### src/rtl/traffic_phase_arbiter_if.sv
// ---------------------------------------------------------------------------
// traffic_phase_arbiter_if
//
// Purpose : groups the request/enable inputs and the lamp/grant outputs of the
//           traffic phase arbiter into one bundle.
//
// Signals : go     - run enable, 0 freezes the arbiter
//           req    - level requests, bit0=HS1, bit1=HS2, bit2=FS1, bit3=FS2
//           grant  - one-hot owner of the current phase, 0 in all-red
//           hs1..fs2 - 2-bit light codes (red=10, green=00, yellow=01,
//                      redyellow=11)
//           busy   - high while a phase is in progress
//           emg, emgId - emergency preemption request and target approach,
//                        present only when EMERGENCY_PREEMPT_EN is defined
//
// Modports: master - the side driving go/req (sensors or testbench)
//           slave  - the arbiter itself
// ---------------------------------------------------------------------------
`timescale 1ns/1ps

interface traffic_phase_arbiter_if;
   logic       go;
   logic [3:0] req;
   logic [3:0] grant;
   logic [1:0] hs1;
   logic [1:0] hs2;
   logic [1:0] fs1;
   logic [1:0] fs2;
   logic       busy;

`ifdef EMERGENCY_PREEMPT_EN
   logic       emg;
   logic [1:0] emgId;

   modport master (
      output go, req, emg, emgId,
      input  grant, hs1, hs2, fs1, fs2, busy
   );

   modport slave (
      input  go, req, emg, emgId,
      output grant, hs1, hs2, fs1, fs2, busy
   );
`else
   modport master (
      output go, req,
      input  grant, hs1, hs2, fs1, fs2, busy
   );

   modport slave (
      input  go, req,
      output grant, hs1, hs2, fs1, fs2, busy
   );
`endif
endinterface

### src/rtl/traffic_phase_arbiter.sv
// ---------------------------------------------------------------------------
// traffic_phase_arbiter
//
// Purpose : round-robin scheduler sharing the green phase of an intersection
//           between four approaches (HS1, HS2, FS1, FS2). The granted
//           approach is walked through red-yellow, green, yellow and an
//           all-red clearance; minimum and maximum green times are enforced
//           whenever another approach is waiting.
//
// Ports   : clk_i  - clock, rising edge
//           rst_ni - asynchronous active-low reset
//           bus    - traffic_phase_arbiter_if.slave (go, req in;
//                    grant, hs1, hs2, fs1, fs2, busy out)
//
// Options : EMERGENCY_PREEMPT_EN - when defined, bus.emg/bus.emgId let an
//           emergency vehicle cut the current phase short and take the next
//           one. Undefined by default.
//
// All T_* parameters must be at least 1 and at most 2^CNT_W-1.
// ---------------------------------------------------------------------------
`timescale 1ns/1ps

module traffic_phase_arbiter #(
   parameter int CNT_W       = 5,
   parameter int T_PREP      = 1,
   parameter int T_MIN_GREEN = 5,
   parameter int T_MAX_GREEN = 15,
   parameter int T_YELLOW    = 2,
   parameter int T_CLEAR     = 1
) (
   input  logic                    clk_i,
   input  logic                    rst_ni,
   traffic_phase_arbiter_if.slave  bus
);

   typedef enum logic [1:0] {
      ALLRED,
      PREP,
      GREEN,
      YELLOW
   } phaseState_t;

   localparam logic [1:0] LAMP_RED       = 2'b10;
   localparam logic [1:0] LAMP_GREEN     = 2'b00;
   localparam logic [1:0] LAMP_YELLOW    = 2'b01;
   localparam logic [1:0] LAMP_REDYELLOW = 2'b11;

   phaseState_t       state_q, state_d;
   logic [CNT_W-1:0]  cnt_q, cnt_d;
   logic [1:0]        ptr_q, ptr_d;
   logic [1:0]        win_q, win_d;
   logic              preempt_q, preempt_d;

   logic [3:0]        grant_q, grant_d;
   logic [3:0][1:0]   lamp_q, lamp_d;
   logic              busy_q, busy_d;

   logic              emgActive;
   logic [1:0]        emgId;
   logic [3:0]        otherReq;

`ifdef EMERGENCY_PREEMPT_EN
   assign emgActive = bus.emg;
   assign emgId     = bus.emgId;
`else
   assign emgActive = 1'b0;
   assign emgId     = 2'd0;
`endif

   // True once the state has been occupied for t GO-high edges counting the
   // one about to happen, i.e. cnt has reached t-1. Done in int so a
   // duration of 1 does not turn into an always-true unsigned compare.
   function automatic logic reached(input logic [CNT_W-1:0] c, input int t);
      return (int'(c) + 1) >= t;
   endfunction

   // First requesting approach found when searching ptr, ptr+1, ... mod 4.
   function automatic logic [1:0] rrPick(input logic [3:0] req, input logic [1:0] ptr);
      logic [1:0] pick;
      logic [1:0] idx;
      logic       found;
      pick  = ptr;
      found = 1'b0;
      for (int i = 0; i < 4; i++) begin
         idx = ptr + 2'(i);
         if (!found && req[idx]) begin
            pick  = idx;
            found = 1'b1;
         end
      end
      return pick;
   endfunction

   assign otherReq = bus.req & ~(4'b0001 << win_q);

   // Next-state logic for the phase sequencer. Nothing moves while go is low,
   // so every register defaults to holding. Any state change restarts the
   // phase counter; otherwise it counts up and sticks at all-ones so an
   // uncontested green can be held forever without wrapping.
   always_comb begin
      state_d   = state_q;
      cnt_d     = cnt_q;
      ptr_d     = ptr_q;
      win_d     = win_q;
      preempt_d = preempt_q;

      if (bus.go) begin
         cnt_d = (cnt_q == {CNT_W{1'b1}}) ? cnt_q : cnt_q + CNT_W'(1);

         case (state_q)
            ALLRED: begin
               if (reached(cnt_q, T_CLEAR) && (bus.req != 4'b0000 || emgActive)) begin
                  state_d   = PREP;
                  cnt_d     = '0;
                  win_d     = emgActive ? emgId : rrPick(bus.req, ptr_q);
                  preempt_d = emgActive;
               end
            end

            PREP: begin
               if (emgActive && win_q != emgId) begin
                  state_d = YELLOW;
                  cnt_d   = '0;
               end else if (reached(cnt_q, T_PREP)) begin
                  state_d = GREEN;
                  cnt_d   = '0;
               end
            end

            GREEN: begin
               if (emgActive && win_q != emgId) begin
                  state_d = YELLOW;
                  cnt_d   = '0;
               end else if (!emgActive && otherReq != 4'b0000) begin
                  if ((!bus.req[win_q] && reached(cnt_q, T_MIN_GREEN)) ||
                      ( bus.req[win_q] && reached(cnt_q, T_MAX_GREEN))) begin
                     state_d = YELLOW;
                     cnt_d   = '0;
                  end
               end
            end

            YELLOW: begin
               if (reached(cnt_q, T_YELLOW)) begin
                  state_d = ALLRED;
                  cnt_d   = '0;
                  if (!preempt_q) begin
                     ptr_d = win_q + 2'd1;
                  end
               end
            end

            default: begin
               state_d = ALLRED;
               cnt_d   = '0;
            end
         endcase
      end
   end

   // Lamp/grant decode of the upcoming state so the outputs can be
   // registered alongside it and stay free of any path from req or go.
   always_comb begin
      busy_d  = (state_d != ALLRED);
      grant_d = busy_d ? (4'b0001 << win_d) : 4'b0000;
      lamp_d  = {4{LAMP_RED}};
      case (state_d)
         PREP:    lamp_d[win_d] = LAMP_REDYELLOW;
         GREEN:   lamp_d[win_d] = LAMP_GREEN;
         YELLOW:  lamp_d[win_d] = LAMP_YELLOW;
         default: lamp_d        = {4{LAMP_RED}};
      endcase
   end

   // State and output registers. Reset drops straight to all-red with no
   // yellow, which is the safe choice when the controller itself is reset.
   always_ff @(posedge clk_i or negedge rst_ni) begin
      if (!rst_ni) begin
         state_q   <= ALLRED;
         cnt_q     <= '0;
         ptr_q     <= 2'd0;
         win_q     <= 2'd0;
         preempt_q <= 1'b0;
         grant_q   <= 4'b0000;
         lamp_q    <= {4{LAMP_RED}};
         busy_q    <= 1'b0;
      end else begin
         state_q   <= state_d;
         cnt_q     <= cnt_d;
         ptr_q     <= ptr_d;
         win_q     <= win_d;
         preempt_q <= preempt_d;
         grant_q   <= grant_d;
         lamp_q    <= lamp_d;
         busy_q    <= busy_d;
      end
   end

   assign bus.grant = grant_q;
   assign bus.hs1   = lamp_q[0];
   assign bus.hs2   = lamp_q[1];
   assign bus.fs1   = lamp_q[2];
   assign bus.fs2   = lamp_q[3];
   assign bus.busy  = busy_q;

endmodule

### src/flat_wrapper.sv
// flat-port wrapper written by rule: the top's interface ports become plain ports
module traffic_phase_arbiter_flat 
#(
   parameter int CNT_W       = 5,
   parameter int T_PREP      = 1,
   parameter int T_MIN_GREEN = 5,
   parameter int T_MAX_GREEN = 15,
   parameter int T_YELLOW    = 2,
   parameter int T_CLEAR     = 1
)
  (clk_i, rst_ni, bus_go, bus_req, bus_grant, bus_hs1, bus_hs2, bus_fs1, bus_fs2, bus_busy);
  traffic_phase_arbiter_if bus_i ();
  input  logic clk_i;
  input  logic rst_ni;
  input wire logic [$bits(bus_i.go)-1:0] bus_go;
  input wire logic [$bits(bus_i.req)-1:0] bus_req;
  output wire logic [$bits(bus_i.grant)-1:0] bus_grant;
  output wire logic [$bits(bus_i.hs1)-1:0] bus_hs1;
  output wire logic [$bits(bus_i.hs2)-1:0] bus_hs2;
  output wire logic [$bits(bus_i.fs1)-1:0] bus_fs1;
  output wire logic [$bits(bus_i.fs2)-1:0] bus_fs2;
  output wire logic [$bits(bus_i.busy)-1:0] bus_busy;
  assign bus_i.go = bus_go;
  assign bus_i.req = bus_req;
  assign bus_grant = bus_i.grant;
  assign bus_hs1 = bus_i.hs1;
  assign bus_hs2 = bus_i.hs2;
  assign bus_fs1 = bus_i.fs1;
  assign bus_fs2 = bus_i.fs2;
  assign bus_busy = bus_i.busy;
  traffic_phase_arbiter #(.CNT_W(CNT_W), .T_PREP(T_PREP), .T_MIN_GREEN(T_MIN_GREEN), .T_MAX_GREEN(T_MAX_GREEN), .T_YELLOW(T_YELLOW), .T_CLEAR(T_CLEAR)) u_core (.clk_i(clk_i), .rst_ni(rst_ni), .bus(bus_i));
endmodule
### config.mk
export PLATFORM = asap7
export DESIGN_NAME = traffic_phase_arbiter_flat
export DESIGN_NICKNAME = d
export VERILOG_FILES = /design/src/rtl/traffic_phase_arbiter_if.sv /design/src/rtl/traffic_phase_arbiter.sv /design/src/flat_wrapper.sv
export SDC_FILE = /design/constraint.sdc
export NUM_CORES = 1
export LEC_CHECK = 0
export BUFFER_PORTS_ARGS = -buffer_cell BUFx2_ASAP7_75t_R
export CORE_MARGIN = 2
export CORE_UTILIZATION = 60
export CORNER = WC
export CTS_BUF_LIST = BUFx8_ASAP7_75t_R
export CTS_CLUSTER_SIZE = 12
export DETAILED_ROUTE_END_ITERATION = 16
export PLACE_DENSITY = 0.8
export SLEW_MARGIN = 0
export SYNTH_ARGS = -nofsm -noshare
export SYNTH_HDL_FRONTEND = slang
export SYNTH_SLANG_ARGS = --single-unit
### constraint.sdc
# times in ps, capacitances in fF
create_clock -name clk_i -period 640 [get_ports clk_i]
set_input_delay 160 -clock clk_i [delete_from_list [all_inputs] [get_ports clk_i]]
set_output_delay 160 -clock clk_i [all_outputs]
set_load 0.5 [all_outputs]
After elaboration in Yosys (flattened, before gate mapping)
Index checks and enable logic that the tools add are counted.
{"block": "word_totals", "out_inout_bits": 13, "reg_bits": 24, "in_bits": 7, "elab_cells": 102}
{"block": "classes", "shifts": 2, "mux": 46, "n_bitwise": 3, "magnitude_cmp": 11, "addsub": 6, "eq_ne": 7, "reduce_logical": 17}
{"op": "$ge 32x2->1 const B", "n": 1}
{"op": "$ge 32x3->1 const B", "n": 1}
{"op": "$ge 32x4->1 const B", "n": 1}
{"op": "$ge 32x5->1 const B", "n": 1}
{"op": "$mux 5", "n": 6}
{"op": "$mux 2", "n": 13}
{"op": "$pmux 8 s3", "n": 1}
{"op": "$pmux 5 s4", "n": 1}
{"op": "$lt 2x3->1 const B", "n": 6}
{"op": "$mux 1", "n": 17}
{"op": "$bmux 1 s2", "n": 5}
{"op": "$eq 2x2->1 const B", "n": 4}
{"op": "$not 4->4", "n": 2}
{"op": "$pmux 2 s4", "n": 1}
{"op": "$reduce_bool 4->1", "n": 2}
{"op": "$shl 1x2->4 const A", "n": 2}
{"op": "$logic_and 1x1->1", "n": 7}
{"op": "$add 5x1->6 const B", "n": 1}
{"op": "$add 5x1->5 const B", "n": 1}
{"op": "$eq 5x5->1 const B", "n": 1}
{"op": "$add 2x1->2 const B", "n": 2}
{"op": "$add 2x2->2 const B", "n": 2}
{"op": "$and 4x4->4", "n": 1}
{"op": "$demux 2 s2", "n": 1}
{"op": "other kinds (8)", "n": 12}

Longest topological paths before layout
Gate-level depths: netlist (run 1).
{"block": "depth", "word_depth": 30, "mapped_depth": 9, "ltp_nobuf": 7}

Least setup slack after synthesis (run 1)
OpenSTA, ideal clock, no wires.
{"block": "synth_timing", "path_kind": "input -> register", "start": "input bus_req[1]", "end": "register u_core.lamp_q (netlist bit u_core.bus.fs2[0])", "setup_slack_ps": 109.6, "n_path_buf": 2, "required_ps": 604.9, "setup_ps": 35.1, "arrival_time_ps": 495.3, "cell_stages": 8, "cell_sequence": "BUFx6f > OR4x1 > AND3x2 > OA211x2 > AO221x1 > BUFx6f > INVx8 > AND3x2"}
{"item": "start: declaration", "line": "flat_wrapper.sv:16", "text": "input wire logic [$bits(bus_i.req)-1:0] bus_req;"}
{"item": "end signal: assignment", "line": "traffic_phase_arbiter.sv:185", "text": "lamp_q <= {4{LAMP_RED}};"}
{"item": "end signal: assignment", "line": "traffic_phase_arbiter.sv:194", "text": "lamp_q <= lamp_d;"}
{"item": "end: declaration", "line": "traffic_phase_arbiter.sv:55", "text": "logic [3:0][1:0] lamp_q, lamp_d;"}

==> results.cfg, run 1 <==
[outcome]
outcome = completed

[setup_path]
cp_slowest_cell = DFFASRHQNx1
crit_buf_inv = 1
crit_path_frequent_cell = AO221x1
crit_family = compound AO/OA/AOI/OAI gates
start_kind = flip-flop
startpoint = u_core.ptr_q[0]
crit_chain = AND2x2 > AO221x1 > OA31x2 > OA211x2 > AO221x1 > INVx8 > AND3x2
timing_worst_setup_path_type = flip-flop to flip-flop
cp_data_required_time_ps = 678
worstReg2RegStart = u_core.ptr_q[0]
timing.critical_path.slowest_cell_delay_ps = 138
endpoint_kind = flip-flop
cp_max_fo = 10
cp.arrival_ps = 560

[place]
port_buffers = 19
dp_slack_ps = 60.21
place.gp.congestion = 0.5106
dp_hpwl_um = 288.1

[routing]
via_count = 1501
wl_per_cell_um = 1.467
via_per_inst = 6.254
wl_m2_um = 127
final_antenna_net_count = 0
m3WireLength_um = 181
drt_wl_total_um = 352
route.m4.wl_um = 28
detail_route.iter0.violations = 40
post-route-drc-count = 0
first_pass_iters = 3

[sta]
period_share_pct = 81.47
tightest_slew_ps = 160.8
setup_viol = 0
setup_slack_ps = 118.6
setup_tns_ps = 0
hold_viol = 0
finalClockSkew_ps = 3.077
slew_viol_final = 0
rsz0062_at_grt = no
fmax_ghz = 1.918
fin_crit_ps = 521.4
max_slew_margin_pct = 49.75

[grt]
grt_pass1_wl_um = 581
grt_pass1_vias = 1348
gr-total-overflow = 0
grt_usage_pct = 4.436
grt_max_degree = 25

[synthesis]
seq_area_frac_synth_pct = 42.56
yosysUniqueCellTypes = 34
ys_async_sr_fraction_pct = 100.0
synth.avg_cell_area_um2 = 0.1336
synth_ff_type = DFFASRHQNx1
yosysMostFrequentCell = INVx1
synth_seq_cells = 24
syn_area_um2 = 21.37
synth_common_cells = INVx1, DFFASRHQNx1, AND2x2
synthTopCellsByArea = DFFASRHQNx1, INVx1, AND2x2
yosysTopAreaCell = DFFASRHQNx1
synth_cells = 160
synth_warnings = 1
yosysTopAreaCellShare_pct = 42.56

[clock_network]
clockRootBuffer = BUFx8
numCtsBuffers = 3
cts_hold_buffers = 0
cts_max_path_buffers = 2
cts_htree_levels = 1
postCtsSetupRepairBufs = 0
cts.sinks = 24
cts_resized = 0
cts_tree = done
worstSkewPairLatency_ps = 65
cts.clk_slew.worst_paths_ps = 25

[floorplan]
die-width_um = 9.968
die_area_um2 = 99.36
coreArea_um2 = 33.37
row_count = 21
ios = 20
die_h_um = 9.968
start_util_pct = 64.04

[min_path]
min_path_type = flip-flop to flip-flop
hp-start = u_core.cnt_q[2]

[final_layout]
area_delta_synth_final_pct = 15.62
final_nets = 206
antenna_cells = 0
fillCellCount = 180
final_layout_size_suffix_gt1_share_pct = 29.29

[power_and_ir_drop]
leakagePower_nw = 229.1
pwr_density_cell_mw_per_mm2 = 7143
peakVddDrop_v = 0.004939

[job]
cap_violations = 0
-- report_power, final --
group / switching, mW / internal [mW] / leakage (nW)
logic: 0.0426 / 0.0450 / 163
clock network: 0.0105 / 0.0130 / 11.0
registers: 0.0149 / 0.0504 / 55.5
-- metal layers --
metal,GRT usage [%],vias up,part of all wire [%]
M7,0,-,0
M6,0,0,0
M5,2.195,0,4.0
M4,1.140,10,8.0
M3,9.330,78,51
M2,8.899,832,36
M1,-,581,-
-- through the flow --
step	std cells	hold WS (ps)	util, %	cell area, um^2	power, mW
after CTS	240	107.5	74.05	24.71	0.1772
after global routing	240	111.3	74.05	24.71	0.1838
after global placement	236	106.9	72.26	24.12	0.1520
after floorplan	183	98.10	-	22.38	0.1427
after detailed placement	236	106.8	72.26	24.12	0.1537
final	240	108.8	74.05	24.71	0.1765
-- area by class of cell --
cell class                      instances  area [um^2]  area share [%]
Timing Repair Buffer                   19        1.385           5.605
Tie cell                               24        1.050           4.248
Sequential cell                        24        9.098           36.81
Clock buffer                            3       0.5249           2.124
Tap cell                               42        1.225           4.956
Clock inverter                          1      0.07290          0.2950
Multi-Input combinational cell         95        9.842           39.82
Inverter                               32        1.516           6.136
-- sequential cells by signal, indices dropped and copies added, names as in the netlist --
signal	cells
u_core.cnt_q	5
u_core.bus.grant	4
u_core.bus.fs1	2
u_core.bus.fs2	2
u_core.bus.hs1	2
u_core.bus.hs2	2
u_core.ptr_q	2
u_core.state_q	2
u_core.win_q	2
u_core.bus.busy	1
-- placed cells by master, fill, tap and decap left out, types with 7 or more instances in the layout --
| cell | count |
|---|---|
| AND2x2 | 13 |
| AND3x1 | 7 |
| AO21x1 | 11 |
| BUFx2 | 19 |
| DFFASRHQNx1 | 24 |
| INVx1 | 30 |
| NAND2x1 | 10 |
| NOR2x1 | 9 |
| OR3x1 | 8 |
| TIEHIx1 | 24 |
-- kinds of logic (layout without fill, tap and decap cells) --
kind of cell	Yosys count	in the layout	share of synthesized area, %
buffers and inverters	40	55	11.19
other	1	24	0.2046
xor gates and xnor gates	1	1	0.7503
AOI/OAI and AO/OA	35	35	19.65
and+or+nand+nor	59	59	25.65
DFF	24	24	42.56
-- worst paths after layout --
| kind | end | slack, ps | cells past startpoint |
|---|---|---|---|
| max | u_core.bus.fs2[0] | 119 | 7 |
| min | u_core.cnt_q[2] | 109 | 1 |
| max reg2reg | u_core.bus.fs2[0] | 119 | 7 |
| min reg2reg | u_core.cnt_q[2] | 109 | 1 |
| max in group asynchronous | u_core.bus.hs1[1] | 445 | 1 |
| min in group asynchronous | u_core.state_q[1] | 120 | 1 |
Power figures use the tool's default switching activity.
==> inputs of run 2 (changes only) <==
- CORE_UTILIZATION: 60 -> 54
- PLACE_DENSITY: 0.8 -> 0.76
- clock period: 640 -> 470 ps (I/O delays scaled with it)
==> run 2 against run 1 <==
Net effect: sequential power up 20%; register-to-register slack worse by 120 ps; combinational power is 73% higher; cell count grew 15%; first-iteration DRC count fell by 28%; global-route usage up 0.18 points; hold slack worse by 31 ps; the run now ends with negative setup slack unresolved; routed wire length increased by 12%; sequential share of layout area down 3.6 points; utilization increased by 0.18 points; non-clock buffer count increased by 33.
==> results.cfg, run 2 (synthesis results as in run 1) <==
[outcome]
outcome = complete, but fails checks
failed_checks = negative setup slack

[power_and_ir_drop]
peakVddDrop_v = 0.003546
pwr_density_cell_mw_per_mm2 = 9585
leakagePower_nw = 270.8
fin_total_pwr_mw = 0.2625

[routing]
first_pass_iters = 3
final_antenna_net_count = 0
wl_m2_um = 147
m3WireLength_um = 202
detail_route.iter0.violations = 29
highest_layer = M5
drt_wl_total_um = 395
via_per_inst = 5.796
post-route-drc-count = 0
route.m4.wl_um = 32
via_count = 1594
wl_per_cell_um = 1.436

[place]
postPlaceCellArea_um2 = 26.65
dp_slack_ps = -49.81
placed_cells = 270
port_buffers = 19
dp_hpwl_um = 338.5
place.gp.congestion = 0.5273

[clock_network]
worstSkewPairLatency_ps = 64
cts.sinks = 24
clockRootBuffer = BUFx8
numCtsBuffers = 3
cts_hold_buffers = 0
cts_tree = done
cts_max_path_buffers = 2
cts_htree_levels = 1
cts.clk_slew.worst_paths_ps = 24

[floorplan]
row_count = 22
coreArea_um2 = 36.89
die_h_um = 10.29
ios = 20
start_util_pct = 57.94
die-width_um = 10.29
die_area_um2 = 105.9

[sta]
max_slew_margin_pct = 51.19
setup_slack_ps = -3.280
fin_crit_ps = 473.3
fmax_ghz = 2.113
period_share_pct = 100.7
setup_tns_ps = -6.931
setup_viol = 3
tightest_slew_ps = 156.2
rsz0062_at_grt = yes
slew_viol_final = 0
finalClockSkew_ps = 2.962
hold_viol = 0
timing.hold.ws_ps = 77.38

[setup_path]
start_kind = flip-flop
endpoint_kind = flip-flop
crit_buf_inv = 2
cp_max_fo = 6
cp.depth = 8
crit_chain = BUFx6f > AND2x4 > AO221x1 > OA31x2 > OA211x2 > AO221x2 > INVx8 > AND3x2
cp.arrival_ps = 509
cp_slowest_cell = DFFASRHQNx1
timing.critical_path.slowest_cell_delay_ps = 98
cp_data_required_time_ps = 506
timing_worst_setup_path_type = flip-flop to flip-flop
crit_family = compound AO/OA/AOI/OAI gates
reg2reg_depth = 8

[final_layout]
instances_no_fill = 275
layout_common_cells = BUFx2, INVx1, DFFASRHQNx1, TIEHIx1, AND2x2
largest_reg_flops = 5
final_layout_size_suffix_gt1_share_pct = 40.26
area_delta_synth_final_pct = 28.11
layout_commonest_cell = BUFx2
fillCellCount = 208
fin_util_pct = 74.23
antenna_cells = 0
post-route-cell-area_um2 = 27.38
final_nets = 239
top_register = u_core.cnt_q

[grt]
grt_pass1_vias = 1513
grt_usage_pct = 4.618
gr-total-overflow = 0
grt_max_degree = 25
grt_pass1_wl_um = 669

[job]
cap_violations = 0

[min_path]
min_path_type = primary input to async pin
[run 2: final timing paths]
kind	to	slack [ps]	startpoint
worst max-delay path	u_core.bus.hs2[0]	-3	u_core.ptr_q[0]
worst min-delay path	u_core.win_q[1]	77	rst_ni
worst max register to register	u_core.bus.hs2[0]	-3	u_core.ptr_q[0]
worst min register to register	u_core.cnt_q[2]	124	u_core.cnt_q[2]
max in group asynchronous	u_core.bus.hs1[1]	318	rst_ni
min in group clk_i	u_core.state_q[0]	114	bus_go
[run 2: final cells by class]
class	count	area, um^2	share of cell area (%)
repair buffers	52	3.907	14.27
clock inverters	1	0.07290	0.2662
well taps	44	1.283	4.686
inverters	32	1.531	5.591
tie cells	24	1.050	3.834
multi-input cells	95	9.914	36.21
flip-flops and latches	24	9.098	33.23
clock buffers	3	0.5249	1.917
[run 2: what timing repair did]
item / CTS / global route
setup buffers: 1 / 0
setup endpoints to repair: 10 / 9
hold endpoints to repair: 0 / 0
resized for setup: 2 / 1
[run 2: layer usage]
layer	track usage (%)	up-vias
M7	0	-
M4	0.9287	8
M5	2.137	0
M6	0	0
M2	9.532	849
M1	-	647
M3	9.742	90
[run 2: where the power goes]
group / internal, mW / leakage (nW) / switching, mW
sequential: 0.0686 / 55.5 / 0.0100
combinational: 0.0776 / 204 / 0.0744
clock: 0.0177 / 11.0 / 0.0139
total: 0.164 / 271 / 0.0983
==> inputs of run 3 (changes only) <==
- SETUP_SLACK_MARGIN: unset -> 50.0
==> run 3 against run 2 <==
Net effect: the run still ends with negative setup slack unresolved; global-route usage about the same; routed wire length is 1.0% lower; sequential power down 0.5%; largest cell class unchanged; highest routed layer unchanged.
==> results.cfg, run 3 (synthesis results as in run 1) <==
[outcome]
outcome = complete, but fails checks
failed_checks = negative setup slack

[sta]
setup_viol = 4
fin_crit_ps = 474.7
tightest_slew_ps = 158.3
period_share_pct = 101.0
finalClockSkew_ps = 2.913
slew_viol_final = 0
fmax_ghz = 2.107
rsz0062_at_grt = yes
setup_slack_ps = -4.665
hold_viol = 0
setup_tns_ps = -10.75
max_slew_margin_pct = 50.54

[final_layout]
top_register = u_core.cnt_q
largest_reg_flops = 5
layout_commonest_cell = BUFx2
post-route-cell-area_um2 = 27.92
instances_no_fill = 281
fin_util_pct = 75.69
final_layout_size_suffix_gt1_share_pct = 41.35
final_nets = 245
layout_common_cells = BUFx2, INVx1, DFFASRHQNx1, TIEHIx1, AND2x2
antenna_cells = 0
fillCellCount = 188
area_delta_synth_final_pct = 30.63

[clock_network]
clockRootBuffer = BUFx8
cts_max_path_buffers = 2
cts.clk_slew.worst_paths_ps = 24
cts_htree_levels = 1
cts.sinks = 24
numCtsBuffers = 3
cts_hold_buffers = 0
worstSkewPairLatency_ps = 64
cts_tree = done

[setup_path]
timing_worst_setup_path_type = flip-flop to flip-flop
cp_max_fo = 7
cp.arrival_ps = 511
crit_chain = BUFx6f > AND2x4 > AO221x1 > OA31x2 > OA211x2 > AO221x2 > INVx8 > AND3x2
cp_data_required_time_ps = 506
rr_endpoint = u_core.bus.hs2[0]
endpoint_kind = flip-flop
crit_family = compound AO/OA/AOI/OAI gates
cp_slowest_cell = DFFASRHQNx1
reg2reg_depth = 8
start_kind = flip-flop
cp.depth = 8
r2r_slack_ps = -5
timing.critical_path.slowest_cell_delay_ps = 100
crit_buf_inv = 2
worstReg2RegStart = u_core.ptr_q[0]

[routing]
via_count = 1629
m3WireLength_um = 202
first_pass_iters = 3
final_antenna_net_count = 0
wl_per_cell_um = 1.391
wl_m2_um = 139
route.m4.wl_um = 35
drt_wl_total_um = 391
post-route-drc-count = 0
via_per_inst = 5.797
detail_route.iter0.violations = 22

[place]
port_buffers = 19
dp_hpwl_um = 335.4
postPlaceCellArea_um2 = 26.65
place.gp.congestion = 0.5276
placed_cells = 270

[floorplan]
die_h_um = 10.29
ios = 20
die_area_um2 = 105.9
coreArea_um2 = 36.89
row_count = 22
start_util_pct = 57.94
die-width_um = 10.29

[power_and_ir_drop]
leakagePower_nw = 280.3
fin_total_pwr_mw = 0.2695
pwr_density_cell_mw_per_mm2 = 9653
peakVddDrop_v = 0.003326

[min_path]
min_path_type = primary input to async pin

[grt]
use_m4_pct = 0.8915
grt_pass1_vias = 1549
busiest_layer = M3
m3_usage_pct = 9.940
grt_use_m2_pct = 9.367
gr-total-overflow = 0
grt_max_degree = 25
grt_usage_pct = 4.625
grt_pass1_wl_um = 666

[job]
cap_violations = 0
-- run 3: cell types whose count changed in the layout (fill, tap and decap cells not counted) --
cell / change
BUFx3: +3
BUFx6f: +1
INVx1: +1
INVx2: -1
BUFx2: +2
-- run 3: layout make-up --
type	instances	area, um^2	area share (%)
tap	44	1.283	4.595
clock buffer	3	0.5249	1.880
tie	24	1.050	3.760
multi-input combinational	95	9.914	35.51
sequential	24	9.098	32.58
clock inverter	1	0.07290	0.2611
timing repair buffer	58	4.461	15.98
inverter	32	1.516	5.431
-- run 3: power by group --
part	switching (mW)	total, mW	internal, mW
clock	0.0139	0.0317	0.0177
sequential	0.00957	0.0782	0.0686
combinational	0.0761	0.160	0.0834
total	0.0996	0.270	0.170
-- run 3: what timing repair did --
| item | 4_1_cts | 5_1_grt |
|---|---|---|
| hold endpoints to repair | 0 | 0 |
| setup endpoints to repair | 18 | 18 |
| gates resized for setup | 6 | 0 |
| pin swaps | 8 | 9 |
| setup buffers | 5 | 2 |
-- run 3: worst max-delay path by stage --
stage | startpoint | endpoint | slack, ps
after global placement | bus_req[1] | u_core.bus.grant[1] | -45
final | u_core.ptr_q[0] | u_core.bus.hs2[0] | -5
after floorplan | bus_req[1] | u_core.bus.fs2[0] | -6
after global routing | u_core.ptr_q[0] | u_core.bus.hs2[0] | -12
after detailed placement | bus_req[1] | u_core.bus.grant[1] | -49
after CTS | u_core.ptr_q[0] | u_core.bus.hs2[0] | -4
-- run 3: metal layers --
layer	share of wire, %	vias up
M5	3.3	0
M4	9.0	8
M6	0	0
M3	52	101
M2	36	861
M7	0	-
M1	-	659
-- run 3: through the flow --
stage	hold slack (ps)	worst slack [ps]
detailed placement	121.8	-49.16
finish	77.53	-4.665
global route	80.38	-11.75
floorplan	74.66	-5.845
CTS	78.11	-3.698
global placement	118.0	-45.38
